File: config.mk
export PLATFORM = asap7
export DESIGN_NAME = nibble_serial_addsub
export DESIGN_NICKNAME = d
export VERILOG_FILES = /design/src/rtl/nibble_serial_addsub.sv
export SDC_FILE = /design/constraint.sdc
export NUM_CORES = 1
export LEC_CHECK = 0
export BUFFER_PORTS_ARGS = -buffer_cell BUFx4_ASAP7_75t_R
export CAP_MARGIN = 20
export CORE_MARGIN = 1.2
export CORE_UTILIZATION = 35
export CORNER = BC
export DETAILED_ROUTE_END_ITERATION = 16
export PLACE_DENSITY = 0.66
export SLEW_MARGIN = 20
export SYNTH_ARGS = -nofsm -noshare
export SYNTH_HDL_FRONTEND = slang
export SYNTH_SLANG_ARGS = --single-unit
export TNS_END_PERCENT = 30
File: constraint.sdc
# times in ps, capacitances in fF
create_clock -name clk -period 810 [get_ports clk]
set_clock_uncertainty 10 [all_clocks]
set_input_delay 243 -clock clk [delete_from_list [all_inputs] [get_ports clk]]
set_output_delay 243 -clock clk [all_outputs]
set_load 1 [all_outputs]
File: src/rtl/nibble_serial_addsub.sv
// nibble_serial_addsub: W-bit add/subtract built from one 4-bit ripple slice,
// processing one nibble per clock with the carry chained through a register.
// Operands arrive on a valid/ready handshake; results and flags are held until
// the consumer takes them.
// Optional feature: define SAT_EN to clamp S on signed overflow.
module nibble_serial_addsub #(
  parameter int NIBBLES = 4
) (
  input  logic                 clk,
  input  logic                 rst_n,
  input  logic                 in_valid,
  output logic                 in_ready,
  input  logic [4*NIBBLES-1:0] A,
  input  logic [4*NIBBLES-1:0] B,
  input  logic                 ctrl,
  output logic                 out_valid,
  input  logic                 out_ready,
  output logic [4*NIBBLES-1:0] S,
  output logic                 Cout,
  output logic                 V,
  output logic                 Z
);

  localparam int W  = 4 * NIBBLES;
  localparam int IW = (NIBBLES > 1) ? $clog2(NIBBLES) : 1;

  typedef enum logic [1:0] {IDLE, RUN, DONE} state_t;

  state_t          state;
  logic [W-1:0]    a_q;
  logic [W-1:0]    b_q;
  logic            ctrl_q;
  logic            carry_reg;
  logic [IW-1:0]   idx;

  logic [3:0]      nib_a;
  logic [3:0]      nib_b;
  logic [3:0]      nib_s;
  logic [4:0]      c;
  logic [W-1:0]    s_next;
  logic            last;
`ifdef SAT_EN
  logic [W-1:0]    sat_val;
`endif

  // Accepting only in IDLE and never while reset is asserted.
  assign in_ready = rst_n & (state == IDLE);
  assign last     = (idx == IW'(NIBBLES - 1));

  // 4-bit ripple slice on the current nibble; B is inverted for subtract.
  always_comb begin
    nib_a  = a_q[idx*4 +: 4];
    nib_b  = b_q[idx*4 +: 4] ^ {4{ctrl_q}};
    nib_s  = '0;
    c      = '0;
    c[0]   = carry_reg;
    for (int unsigned b = 0; b < 4; b++) begin
      nib_s[b]   = nib_a[b] ^ nib_b[b] ^ c[b];
      c[b+1]     = (nib_a[b] & nib_b[b]) | (nib_a[b] & c[b]) | (nib_b[b] & c[b]);
    end
    s_next = S;
    s_next[idx*4 +: 4] = nib_s;
  end

`ifdef SAT_EN
  // Clamp value follows the sign of the latched A operand.
  always_comb begin
    sat_val = a_q[W-1] ? {1'b1, {(W-1){1'b0}}} : {1'b0, {(W-1){1'b1}}};
  end
`endif

  // Operation FSM: accept, run one nibble per cycle, hold result until taken.
  always_ff @(posedge clk) begin
    if (!rst_n) begin
      state     <= IDLE;
      idx       <= '0;
      S         <= '0;
      Cout      <= 1'b0;
      V         <= 1'b0;
      Z         <= 1'b0;
      out_valid <= 1'b0;
      carry_reg <= 1'b0;
    end else begin
      case (state)
        IDLE: begin
          if (in_valid) begin
            a_q       <= A;
            b_q       <= B;
            ctrl_q    <= ctrl;
            idx       <= '0;
            carry_reg <= ctrl;
            state     <= RUN;
          end
        end
        RUN: begin
          S         <= s_next;
          carry_reg <= c[4];
          idx       <= idx + 1'b1;
          if (last) begin
            Cout      <= c[4];
            V         <= c[3] ^ c[4];
            Z         <= (s_next == '0);
            out_valid <= 1'b1;
            state     <= DONE;
`ifdef SAT_EN
            // Later assignments override the wrapped S and its zero flag.
            if (c[3] ^ c[4]) begin
              S <= sat_val;
              Z <= 1'b0;
            end
`endif
          end
        end
        DONE: begin
          if (out_ready) begin
            out_valid <= 1'b0;
            state     <= IDLE;
          end
        end
        default: state <= IDLE;
      endcase
    end
  end

endmodule
# Word-level counts from Yosys, hierarchy flattened

Cells that the tools add are included.

Eq/ne operators: 6
Shift-type cells: 4
Bitwise operators: 31
Multiplexer cells: 12
Reduce and logical (&&, ||, !) cells: 9
Add/sub/neg operators: 2

Operators by type and width:

| cell                                                                    | count |
|---|---|
| 4-bit negation with 34-bit output                                       | 1 |
| 4-bit by 34-bit variable shift with 16-bit output, first input constant | 1 |
| 4-bit by 34-bit indexed part select with 16-bit output                  | 1 |
| 16-bit by 5-bit indexed part select with 4-bit output                   | 2 |
| 16-bit bitwise mux                                                      | 1 |
| 16-bit logical NOT                                                      | 1 |
| 1-bit AND                                                               | 13 |
| 3-bit AND reduction                                                     | 3 |
| 1-bit XOR                                                               | 9 |
| 2-bit 2-to-1 mux                                                        | 4 |
| 1-bit bitwise OR                                                        | 8 |
| 2-bit != test, second input constant                                    | 3 |
| 2-bit case mux with 3 select lines                                      | 1 |
| 2-bit == test, second input constant                                    | 2 |
| 1-bit case mux with 2 select lines                                      | 2 |
| 2-bit case mux with 2 select lines                                      | 1 |
| 2-bit AND reduction                                                     | 2 |
| 2-bit nonzero test                                                      | 2 |
| 4-bit XOR                                                               | 1 |
| 1-bit 2-to-1 mux                                                        | 3 |
| 2-bit by 1-bit adder with 2-bit output, second input constant           | 1 |
| 2-bit by 1-bit == test with 1-bit output, second input constant         | 1 |
| 2-bit logical NOT                                                       | 1 |

Bits in registers: 58
Output and inout bits: 21
Bits of input ports: 37

# Longest topological paths before layout

Gate-level depths: netlist of run 1.

Depth in word-level cells: 15
Depth in mapped cells: 17
Depth with buffers taken out: 15

# Worst setup path after synthesis of run 1

No wires, ideal clock.

Path kind: input to output
Start point: input port rst_n
End point: output port in_ready
Data required time: 557.0 ps
Stages: 1
Arrival: 262.1 ps
Setup slack: 294.9 ps
Buffers on the path: 0
Path through: AND3x4

Word-level cells in the longest chain between the ends: 1

Ends and longest elaborated chain:

| what        | line | RTL |
|---|---|---|
| from (decl) | 10   | `input logic rst_n,` |
| 1-bit AND   | 47   | `assign in_ready = rst_n & (state == IDLE);` |
| to (decl)   | 12   | `output logic in_ready,` |

No other way between the ends.

# Worst setup path in the final report of run 1

Same ends and word-level chain as after synthesis.

==> metrics.yaml, run 1 <==
largest_registers: "S x16, a_q x16, b_q x16"
yosys-top-cells-area: "DFFHQNx1_ASAP7_75t_R 41%, AO21x1_ASAP7_75t_R 9.0%, NOR2x1_ASAP7_75t_R 7.4%, OA211x2_ASAP7_75t_R 7.0%, NAND2x1_ASAP7_75t_R 4.2%"
finalSetupViolCount: 0
worstPathMaxFanout: 24
avgSynthCellArea_um2: 0.130
placed_cells_incl_taps: 434
numPortBuffers: 57
via_count: 2778
die_area_um2: 177
achievable-frequency_mhz: 1750
finalCriticalPeriod_ps: 571
fin_cells: 449
cp_common_cell: "BUFx4_ASAP7_75t_R"
worstMarginPinSlew_ps: 187
worstSkewPairLatency_ps: 46
ys_seq_elements: 58
r2r_cells: 15
ys_warn_count: 1
cts_hold_repair.buffers: 0
grt_first_pass_wirelength_mm: 1.27
cellLeakagePower_nw: 31.4
run_status: "completed"
fp.dieW_um: 13.3
cts-resized-gates: 0
worst_setup_hold_path_clk_slew_ps: 16
worstHoldPathType: "reg -> reg"
drt-vias-per-instance: 6.19
final_critical_path_setup_slack_ps: 239
final_hold_viol_count: 0
m2Wirelength_um: 324
antenna_cells_inserted: 0
leading_cell_type_in_the_layout_fill_and_taps_excluded: "BUFx4_ASAP7_75t_R"
power.density_nw_per_um2: 7110
dieHeight_um: 13.3
htree_levels: 3
crit_path_start_kind: "primary input"
post_route_cells_drive_above_1_share: 0.380
critical_path.top_delay_family: "buffers and inverters"
place.detailed.hpwl_um: 562
groute.usage.overall: 0.0543
worst_ep_required_time_ps: 557
crit_arrival_ps: 318
std_cell_rows: 39
cts-root-buf: "BUFx4_ASAP7_75t_R"
dominant_combinational_cell_family_by_area_after_synthesis: "compound AO/OA/AOI/OAI gates"
cell_count_after_synthesis: 321
cts_made_buffers: 9
gp_congestion: 0.547
post_synth_cell_types: 32
final_global_route_overflow_total: 0
design.core.area_um2: 114
m4WireLength_um: 65
synth_simple_gate_area_share: 0.213
power.ir.vdd_worst_mv: 2.46
setup.worst_path.class: "in -> out"
worst_hold_path.num_cells: 2
synth-compound-area-share: 0.240
dr.max_layer_used: "M5"
timing.critical_path.slowest_cell_delay_ps: 27
n_fill_cell: 600
synth_ff_type: "DFFHQNx1_ASAP7_75t_R"
largest_net_degree_at_the_start_of_global_routing: 67
timing_max_transition_violations_final: 0
floorplan.initialDensity: 0.364
max_cap_violations: 0
top_level_ports: 58
most_frequent_cells_in_the_layout: "66 x BUFx4_ASAP7_75t_R, 58 x DFFHQNx1_ASAP7_75t_R, 43 x AO21x1_ASAP7_75t_R, 35 x NOR2x1_ASAP7_75t_R, 34 x INVx1_ASAP7_75t_R"
max-slew-margin-rel: 0.416
async_reset_ff_frac: 0
synth_top_area_share: 0.406
timing.setup.tns_ps: 0
synthToLayoutAreaGrowth_pct: 18.4
worstPathCellList: "BUFx4 > AND3x4 > BUFx4"
cts_setup_buffers: 0
ant_nets: 0
final_nets: 408
drt_wl_total_um: 753
first_pass_iteration_count_of_the_detailed_router: 4
sequential_fraction_of_the_synthesis_area: 0.406
clock-sinks: 58
synth.cell_area_um2: 41.7
adder_cell_share_of_the_synthesized_area: 0.0196
critPathSlowestCell: "AND3x4_ASAP7_75t_R"
tritoncts_clock_tree: "done"
post-route-drc-count: 0
cp.buffers_inverters: 2
wire_per_inst_um: 1.68
rsz0062_at_grt: "no"
stages_on_the_worst_setup_path: 3
syn_nets: 362
post_synth_xor_area_fraction: 0.0200
grt_pass1_vias: 2681
ctsLongestPathBuffers: 2
final.period_utilization: 0.704
place_worst_setup_slack_ps: 241
drt_first_iter_violations: 92
setup.worst_path.end_class: "primary output"
wl_m3_um: 336
synth.largest_area_cell: "DFFHQNx1_ASAP7_75t_R"
## area by class of cell
cell class	count	area (um^2)	share of cell area
clock buffers	13	1.90	0.0384
flip-flops and latches	58	16.9	0.343
multi-input cells	203	20.5	0.416
inverters	38	1.75	0.0355
repair buffers	57	5.82	0.118
clock inverters	2	0.175	0.00355
well taps	78	2.27	0.0461
## power breakdown
part           switching [W]  total (W)  internal [W]
registers          0.0000131   0.000142      0.000128
clock network      0.0000420   0.000105     0.0000625
logic              0.0000497   0.000105     0.0000548
total               0.000105   0.000351      0.000246
## layer usage
| layer | up-vias | track usage |
|---|---|---|
| M7 | - | 0 |
| M6 | 0 | 0 |
| M2 | 1439 | 0.128 |
| M3 | 156 | 0.0947 |
| M1 | 1152 | - |
| M5 | 0 | 0.0201 |
| M4 | 31 | 0.0260 |
## worst reg2reg max path: stages, from the launching register on
cell and delay, ps:
DFFHQNx1_ASAP7_75t_R 114, INVx3_ASAP7_75t_R 52, OAI21x1_ASAP7_75t_R 20, AO21x1_ASAP7_75t_R 19, XNOR2x1_ASAP7_75t_R 19, FAx1_ASAP7_75t_R 18
INVx1_ASAP7_75t_R 14, FAx1_ASAP7_75t_R 23, FAx1_ASAP7_75t_R 29, INVx1_ASAP7_75t_R 14, FAx1_ASAP7_75t_R 86, INVx1_ASAP7_75t_R 29
AND4x1_ASAP7_75t_R 25, AO211x2_ASAP7_75t_R 19, AND4x1_ASAP7_75t_R 22, AO32x2_ASAP7_75t_R 20
## cell families (layout without fill, tap and decap cells)
logic type               Yosys count  in the layout
AO/OA/AOI/OAI                     97             97
AND/OR/NAND/NOR                   97             97
buffers and inverters             60            110
flip-flops                        58             58
XOR/XNOR                           5              5
adder cells (fa/ha/maj)            4              4
## synth_stat cells, types with 8 or more instances
| cell type | instances |
|---|---|
| DFFHQNx1_ASAP7_75t_R | 58 |
| AND4x1_ASAP7_75t_R | 10 |
| AO21x2_ASAP7_75t_R | 10 |
| NOR2x1_ASAP7_75t_R | 35 |
| BUFx3_ASAP7_75t_R | 10 |
| AO21x1_ASAP7_75t_R | 43 |
| AND2x2_ASAP7_75t_R | 9 |
| INVx1_ASAP7_75t_R | 34 |
| NAND2x1_ASAP7_75t_R | 20 |
| OR2x2_ASAP7_75t_R | 8 |
| OA211x2_ASAP7_75t_R | 25 |
## per-stage QoR
stage	hold WS, ps	instance area [um^2]	total power [W]	utilization
after floorplan	36.5	41.7	0.000232	-
after global placement	37.8	47.3	0.000249	0.413
after detailed placement	37.6	47.3	0.000250	0.413
after CTS	38.2	49.3	0.000351	0.432
after global routing	39.4	49.3	0.000361	0.432
final	38.2	49.3	0.000351	0.432
## final timing paths
check | start | to | slack, ps
worst max register to register | idx[0] | Z | 269
worst min register to register | carry_reg | carry_reg | 38
worst min-delay path | carry_reg | carry_reg | 38
worst max-delay path | rst_n | in_ready | 239
No activity file was read; power rests on OpenSTA's default activity.
==> run 2: changes to the inputs <==
--- a/config.mk
+++ b/config.mk
@@ -5,13 +5,14 @@
 export SDC_FILE = /design/constraint.sdc
 export NUM_CORES = 1
 export LEC_CHECK = 0
+export ABC_AREA = 1
 export BUFFER_PORTS_ARGS = -buffer_cell BUFx4_ASAP7_75t_R
 export CAP_MARGIN = 20
 export CORE_MARGIN = 1.2
 export CORE_UTILIZATION = 35
 export CORNER = BC
 export DETAILED_ROUTE_END_ITERATION = 16
-export PLACE_DENSITY = 0.66
+export PLACE_DENSITY = 0.68
 export SLEW_MARGIN = 20
 export SYNTH_ARGS = -nofsm -noshare
 export SYNTH_HDL_FRONTEND = slang
==> constraint.sdc (replaced) <==
# times in ps, capacitances in fF
create_clock -name clk -period 490 [get_ports clk]
set_clock_uncertainty 10 [all_clocks]
set_input_delay 147 -clock clk [delete_from_list [all_inputs] [get_ports clk]]
set_output_delay 147 -clock clk [all_outputs]
set_load 1 [all_outputs]
==> run 2 against run 1 <==
Compared with the run above:
- critical path type is now reg -> reg
- first-iteration DRC count down 29%
- hold slack worse by 3.1 ps
- area after synthesis up 4.3%
- total power up 76%
- register-to-register slack worse by 210 ps
- largest cell class unchanged
- final area up 6.0%
==> metrics.yaml, run 2 <==
power.ir.vdd_worst_mv: 4.59  # +87%
numPortBuffers: 57  # unchanged
synth_top_area_share: 0.389  # -0.0166
crit_arrival_ps: 469  # +151 ps
yosys-top-cells-area: "DFFHQNx1_ASAP7_75t_R 39%, OA21x2_ASAP7_75t_R 9.4%, NAND2x1_ASAP7_75t_R 8.1%, AO21x1_ASAP7_75t_R 6.4%, INVx1_ASAP7_75t_R 4.0%"
grt_pass1_vias: 2844  # +6.1%
fp.dieW_um: 13.5  # +1.7%
timing_max_transition_violations_final: 0  # unchanged
sequential_fraction_of_the_synthesis_area: 0.389  # -0.0166
tritoncts_clock_tree: "done"
top_level_ports: 58  # unchanged
post_route_cells_drive_above_1_share: 0.386  # +0.00573
power.sequential.fraction: 0.379  # -0.025
std_cell_rows: 40  # +2.6%
post_synth_xor_area_fraction: 0.0148  # -0.00518
worst_ep_required_time_ps: 523  # -35 ps
synth.cell_area_um2: 43.4  # +4.3%
worst_hold_path.num_cells: 2  # unchanged
clock-sinks: 58  # unchanged
r2r_cells: 14  # -1
avgSynthCellArea_um2: 0.131  # +0.82%
achievable-frequency_mhz: 2290
floorplan.initialDensity: 0.363  # -0.00116
ctsLongestPathBuffers: 2  # unchanged
power.switching_w: 0.000212  # +100%
internal_power_w: 0.000404  # +64%
cts_made_buffers: 9  # unchanged
run_status: "completed"
worstPathMaxFanout: 10  # -58%
final_hold_viol_count: 0  # unchanged
most_frequent_cells_in_the_layout: "66 x BUFx4_ASAP7_75t_R, 58 x DFFHQNx1_ASAP7_75t_R, 40 x INVx1_ASAP7_75t_R, 40 x NAND2x1_ASAP7_75t_R, 40 x OA21x2_ASAP7_75t_R"
share_clk_of_total_power: 0.231  # -0.067
finalCoreUtilization: 0.437  # +0.00564
adder_cell_share_of_the_synthesized_area: 0.0188  # -0.000803
cellLeakagePower_nw: 32.1  # +2.2%
syn_nets: 373  # +3.0%
hold_path_startpoint: "a_q[11]"
finalCriticalPeriod_ps: 436
dominant_combinational_cell_family_by_area_after_synthesis: "compound AO/OA/AOI/OAI gates"
gp_congestion: 0.570  # +4.2%
setup.worst_path.class: "reg -> reg"
timing.setup.tns_ps: 0  # unchanged
synth-compound-area-share: 0.287  # +0.0476
ant_nets: 0  # unchanged
ys_warn_count: 1  # unchanged
cell_count_after_synthesis: 332  # +3.4%
largest_net_degree_at_the_start_of_global_routing: 44  # -34%
final_global_route_overflow_total: 0  # unchanged
regToRegStartpoint: "idx[1]"
synth_most_common_cell: "DFFHQNx1_ASAP7_75t_R"
regToRegSetupSlack_ps: 54  # -215 ps
final_nets: 430  # +5.4%
final.period_utilization: 0.890
power.density_nw_per_um2: 11800  # +66%
synth.cells.most_frequent: "58 x DFFHQNx1_ASAP7_75t_R, 40 x INVx1_ASAP7_75t_R, 40 x NAND2x1_ASAP7_75t_R, 40 x OA21x2_ASAP7_75t_R, 32 x AO21x1_ASAP7_75t_R"
worst_setup_hold_path_clk_slew_ps: 16  # about the same
die_area_um2: 183  # +3.5%
r2r-end: "Z"
htree_levels: 3  # unchanged
max_cap_violations: 0  # unchanged
dieHeight_um: 13.5  # +1.7%
hold_path_end: "a_q[11]"
leading_cell_type_in_the_layout_fill_and_taps_excluded: "BUFx4_ASAP7_75t_R"
rsz0062_at_grt: "no"
first_pass_iteration_count_of_the_detailed_router: 3  # -1
drt-vias-per-instance: 6.23  # +0.76%
worstSkewPairLatency_ps: 46  # about the same
final_cell_area_excluding_filler_cells_um2: 52.3  # +6.0%
antenna_cells_inserted: 0  # unchanged
synth_simple_gate_area_share: 0.198  # -0.0151
ys_seq_elements: 58  # unchanged
finalSetupViolCount: 0  # unchanged
setup.worst_path.end_class: "flip-flop"
power.share.switching: 0.345  # +0.0455
wire_per_inst_um: 1.75  # +4.4%
place.detailed.hpwl_um: 651  # +16%
drt_wl_total_um: 830  # +10%
via_count: 2955  # +6.4%
cts-root-buf: "BUFx4_ASAP7_75t_R"
share_comb_of_total_power: 0.390  # +0.092
synth_ff_type: "DFFHQNx1_ASAP7_75t_R"
worstHoldPathType: "reg -> reg"
drt_first_iter_violations: 65  # -29%
grt_first_pass_wirelength_mm: 1.35  # +6.2%
design.core.area_um2: 120  # +4.6%
crit_path_start_kind: "flip-flop"
synth.largest_area_cell: "DFFHQNx1_ASAP7_75t_R"
post_synth_cell_types: 31  # -3.1%
worstMarginPinSlew_ps: 161  # -26.1 ps
place_area_um2: 50.3  # +6.4%
groute.usage.overall: 0.0575  # +0.00321
place_worst_setup_slack_ps: 0.874  # -240 ps
final_critical_path_setup_slack_ps: 53.8  # -186 ps
synthToLayoutAreaGrowth_pct: 20.3
largest_registers: "S x16, a_q x16, b_q x16"
total_power_w: 0.000617  # +76%
post-route-drc-count: 0  # unchanged
async_reset_ff_frac: 0  # unchanged
max-slew-margin-rel: 0.497  # +0.0816
## run 2: changes by cell type after synthesis, moves of 9 or more
cell	previous run	this run
AND4x1_ASAP7_75t_R	10	0
AO21x1_ASAP7_75t_R	43	32
AO21x2_ASAP7_75t_R	10	0
AOI21x1_ASAP7_75t_R	3	12
NAND2x1_ASAP7_75t_R	20	40
NAND3x1_ASAP7_75t_R	0	9
NOR2x1_ASAP7_75t_R	35	10
OA211x2_ASAP7_75t_R	25	9
OA21x2_ASAP7_75t_R	6	40
## run 2: how the worst max path moves through the flow
stage	cells past startpoint	to	slack, ps	startpoint
after floorplan	18	Z	84	idx[0]
after global placement	18	Z	8	idx[1]
after detailed placement	18	Z	0.9	idx[1]
after CTS	14	Z	56	idx[1]
after global routing	19	Z	39	idx[1]
final	14	Z	54	idx[1]
## run 2: per-layer routing
metal,routed length [um],track usage
M7,0,0
M6,0,0
M5,39,0.0216
M4,57,0.0271
M3,372,0.102
M2,360,0.133
## run 2: per-stage QoR
| step | std cells | hold WS, ps |
|---|---|---|
| floorplan | 332 | 33.2 |
| global placement | 455 | 35.4 |
| detailed placement | 455 | 34.9 |
| CTS | 474 | 35.5 |
| global route | 474 | 37.0 |
| finish | 474 | 35.1 |
## run 2: timing repair
action	CTS	global route
setup buffers	3	0
resized for setup	0	0
hold buffers	0	0
endpoints found under the setup margin	1	0
## run 2: logic make-up (layout without fill, tap and decap cells)
logic type,Yosys count,count (layout)
DFF,58,58
xor gates and xnor gates,4,4
and+or+nand+nor,83,83
buffers and inverters,66,128
AOI/OAI and AO/OA,117,117
adders and majority gates,4,4
## run 2: area by class of cell
cell class              instances  area, um^2
clock inverters                 3       0.248
inverters                      46        2.19
repair buffers                 66        6.60
well taps                      80        2.33
multi-input cells             208        22.5
clock buffers                  13        1.46
fillers                       595        67.3
flip-flops and latches         58        16.9
## run 2: critical path, stage by stage (launching register included)
cell                  delay (ps)
DFFHQNx1_ASAP7_75t_R          67
INVx5_ASAP7_75t_R             21
NAND2x2_ASAP7_75t_R           26
OAI22x1_ASAP7_75t_R           13
AO21x1_ASAP7_75t_R            19
XOR2x2_ASAP7_75t_R            27
FAx1_ASAP7_75t_R              15
INVx1_ASAP7_75t_R             14
FAx1_ASAP7_75t_R             112
NAND3x1_ASAP7_75t_R           43
NAND2x1_ASAP7_75t_R           15
NAND2x1_ASAP7_75t_R           14
NOR3x1_ASAP7_75t_R            14
NAND2x1_ASAP7_75t_R           12
AOI21x1_ASAP7_75t_R            7
## run 2: power groups by stage
stage | sequential [W] | clock, W | combinational, W
after floorplan | 0.000236 | 0 | 0.000195
after CTS | 0.000234 | 0.000143 | 0.000241
after detailed placement | 0.000239 | 0 | 0.000225
after global placement | 0.000240 | 0 | 0.000225
after global routing | 0.000235 | 0.000149 | 0.000252
final | 0.000233 | 0.000142 | 0.000241
==> run 3: changes to the inputs <==
--- a/config.mk
+++ b/config.mk
@@ -13,6 +13,7 @@
 export CORNER = BC
 export DETAILED_ROUTE_END_ITERATION = 16
 export PLACE_DENSITY = 0.68
+export RECOVER_POWER = 50
 export SLEW_MARGIN = 20
 export SYNTH_ARGS = -nofsm -noshare
 export SYNTH_HDL_FRONTEND = slang
==> run 3 against run 2 <==
Compared with the run above:
- via count shrank 0.10%
- routed wire length grew 0.24%
- setup slack lost 15 ps
- count of clock-buffer cells in the layout is the same
- sequential share of layout area grew 0.23 points
- utilization shrank 0.30 points
- non-clock buffer count is the same
- largest power group unchanged
- highest routed layer unchanged
- die area is the same
- combinational power is essentially flat
- largest cell class unchanged
==> metrics.yaml, run 3 (synthesis results as in run 2) <==
final_cell_area_excluding_filler_cells_um2: 51.9  # -0.70%
final_global_route_overflow_total: 0  # unchanged
groute.usage.overall: 0.0575  # unchanged
gp_congestion: 0.570  # unchanged
antenna_cells_inserted: 0  # unchanged
place.detailed.hpwl_um: 651  # unchanged
first_pass_iteration_count_of_the_detailed_router: 3  # unchanged
worstSkewPairLatency_ps: 45  # about the same
floorplan.initialDensity: 0.363  # unchanged
post_route_cells_drive_above_1_share: 0.376  # -0.0102
power.density_nw_per_um2: 11900  # +0.56%
post-route-drc-count: 0  # unchanged
worst_setup_hold_path_clk_slew_ps: 16  # about the same
synthToLayoutAreaGrowth_pct: 19.5
drt-vias-per-instance: 6.23  # -0.10%
rsz0062_at_grt: "no"
max_cap_violations: 0  # unchanged
cts-root-buf: "BUFx4_ASAP7_75t_R"
std_cell_rows: 40  # unchanged
worstMarginPinSlew_ps: 161  # -0.225 ps
drt_wl_total_um: 832  # +0.24%
grt_first_pass_wirelength_mm: 1.35  # unchanged
worstPathMaxFanout: 10  # unchanged
power.ir.vdd_worst_mv: 4.59  # about the same
total_power_w: 0.000616  # -0.14%
multi_input_comb_area_um2: 22.2  # -1.3%
crit_arrival_ps: 483  # +15 ps
cts_made_buffers: 9  # unchanged
wl_m3_um: 371  # -0.27%
worst_ep_required_time_ps: 522  # about the same
setup.worst_path.class: "reg -> reg"
tritoncts_clock_tree: "done"
largest_registers: "S x16, a_q x16, b_q x16"
max-slew-margin-rel: 0.498  # +0.000703
final_nets: 430  # unchanged
cellLeakagePower_nw: 31.6  # -1.4%
run_status: "completed"
final.period_utilization: 0.920  # +0.0298
drt_first_iter_violations: 72  # +11%
via_count: 2952  # -0.10%
finalSetupViolCount: 0  # unchanged
ant_nets: 0  # unchanged
m2Wirelength_um: 360  # unchanged
worstHoldPathType: "reg -> reg"
die_area_um2: 183  # unchanged
n_fill_cell: 599  # +0.67%
timing_max_transition_violations_final: 0  # unchanged
grt_pass1_vias: 2844  # unchanged
most_frequent_cells_in_the_layout: "64 x BUFx4_ASAP7_75t_R, 58 x DFFHQNx1_ASAP7_75t_R, 42 x NAND2x1_ASAP7_75t_R, 40 x INVx1_ASAP7_75t_R, 40 x OA21x2_ASAP7_75t_R"
leading_cell_type_in_the_layout_fill_and_taps_excluded: "BUFx4_ASAP7_75t_R"
final_hold_viol_count: 0  # unchanged
timing.setup.tns_ps: 0  # unchanged
largest_net_degree_at_the_start_of_global_routing: 44  # unchanged
numPortBuffers: 57  # unchanged
top_level_ports: 58  # unchanged
htree_levels: 3  # unchanged
ctsLongestPathBuffers: 2  # unchanged
design.core.area_um2: 120  # unchanged
m4WireLength_um: 60  # +5.3%
place_area_um2: 50.3  # unchanged
register_area_um2: 16.9  # unchanged
finalCriticalPeriod_ps: 451  # +14.6 ps
achievable-frequency_mhz: 2220  # -3.2%
fp.dieW_um: 13.5  # unchanged
dieHeight_um: 13.5  # unchanged
clock-sinks: 58  # unchanged
setup.worst_path.end_class: "flip-flop"
wire_per_inst_um: 1.76  # +0.24%
crit_path_start_kind: "flip-flop"
==> run 3: stage by stage <==
stage	instances	worst slack (ps)	hold WS, ps	util
global route	474	23.6	37.0	0.434
finish	474	39.2	35.0	0.434
detailed placement	455	0.874	34.9	0.421
global placement	455	7.88	35.4	0.421
floorplan	332	84.5	33.2	-
CTS	474	56.2	35.5	0.437
==> run 3: area by class of cell <==
type                       instances  share of cell area
sequential                        58               0.326
clock inverter                     3             0.00478
timing repair buffer              66               0.126
clock buffer                      13              0.0281
inverter                          46              0.0421
tap                               80              0.0449
multi-input combinational        208               0.428
==> run 3: worst paths after layout <==
| kind | start | to | slack (ps) | cells past startpoint |
|---|---|---|---|---|
| setup / recovery | idx[1] | Z | 39 | 14 |
| hold / removal | a_q[11] | a_q[11] | 35 | 2 |
| setup reg to reg | idx[1] | Z | 39 | 14 |
| hold reg to reg | a_q[11] | a_q[11] | 35 | 2 |
==> run 3: repair_timing <==
| action | in CTS | in global routing |
|---|---|---|
| setup buffers | 3 | 0 |
| resized for setup | 0 | 0 |
| endpoints found under the setup margin | 1 | 0 |
| endpoints found under the hold margin | 0 | 0 |
| hold buffers | 0 | 0 |
==> run 3: worst max-delay path: stages (launching register included) <==
cell	delay, ps
DFFHQNx1_ASAP7_75t_R	67
INVx5_ASAP7_75t_R	20
NAND2x1_ASAP7_75t_R	40
OAI22x1_ASAP7_75t_R	15
AO21x1_ASAP7_75t_R	19
XOR2x2_ASAP7_75t_R	27
FAx1_ASAP7_75t_R	15
INVx1_ASAP7_75t_R	14
FAx1_ASAP7_75t_R	112
NAND3x1_ASAP7_75t_R	43
NAND2x1_ASAP7_75t_R	15
NAND2x1_ASAP7_75t_R	14
NOR3x1_ASAP7_75t_R	14
NAND2x1_ASAP7_75t_R	12
AOI21x1_ASAP7_75t_R	7
==> run 3: per-layer routing <==
metal | GRT usage | up-vias | share of wire
M4 | 0.0271 | 31 | 0.072
M3 | 0.102 | 123 | 0.45
M5 | 0.0216 | 0 | 0.047
M2 | 0.133 | 1592 | 0.43
M7 | 0 | - | 0
M6 | 0 | 0 | 0
M1 | - | 1206 | -
==> run 3: power breakdown <==
group          internal (W)  switching [W]  leakage, nW
Sequential         0.000214      0.0000191         8.96
Combinational      0.000116       0.000124         21.4
Clock             0.0000734      0.0000690         1.31
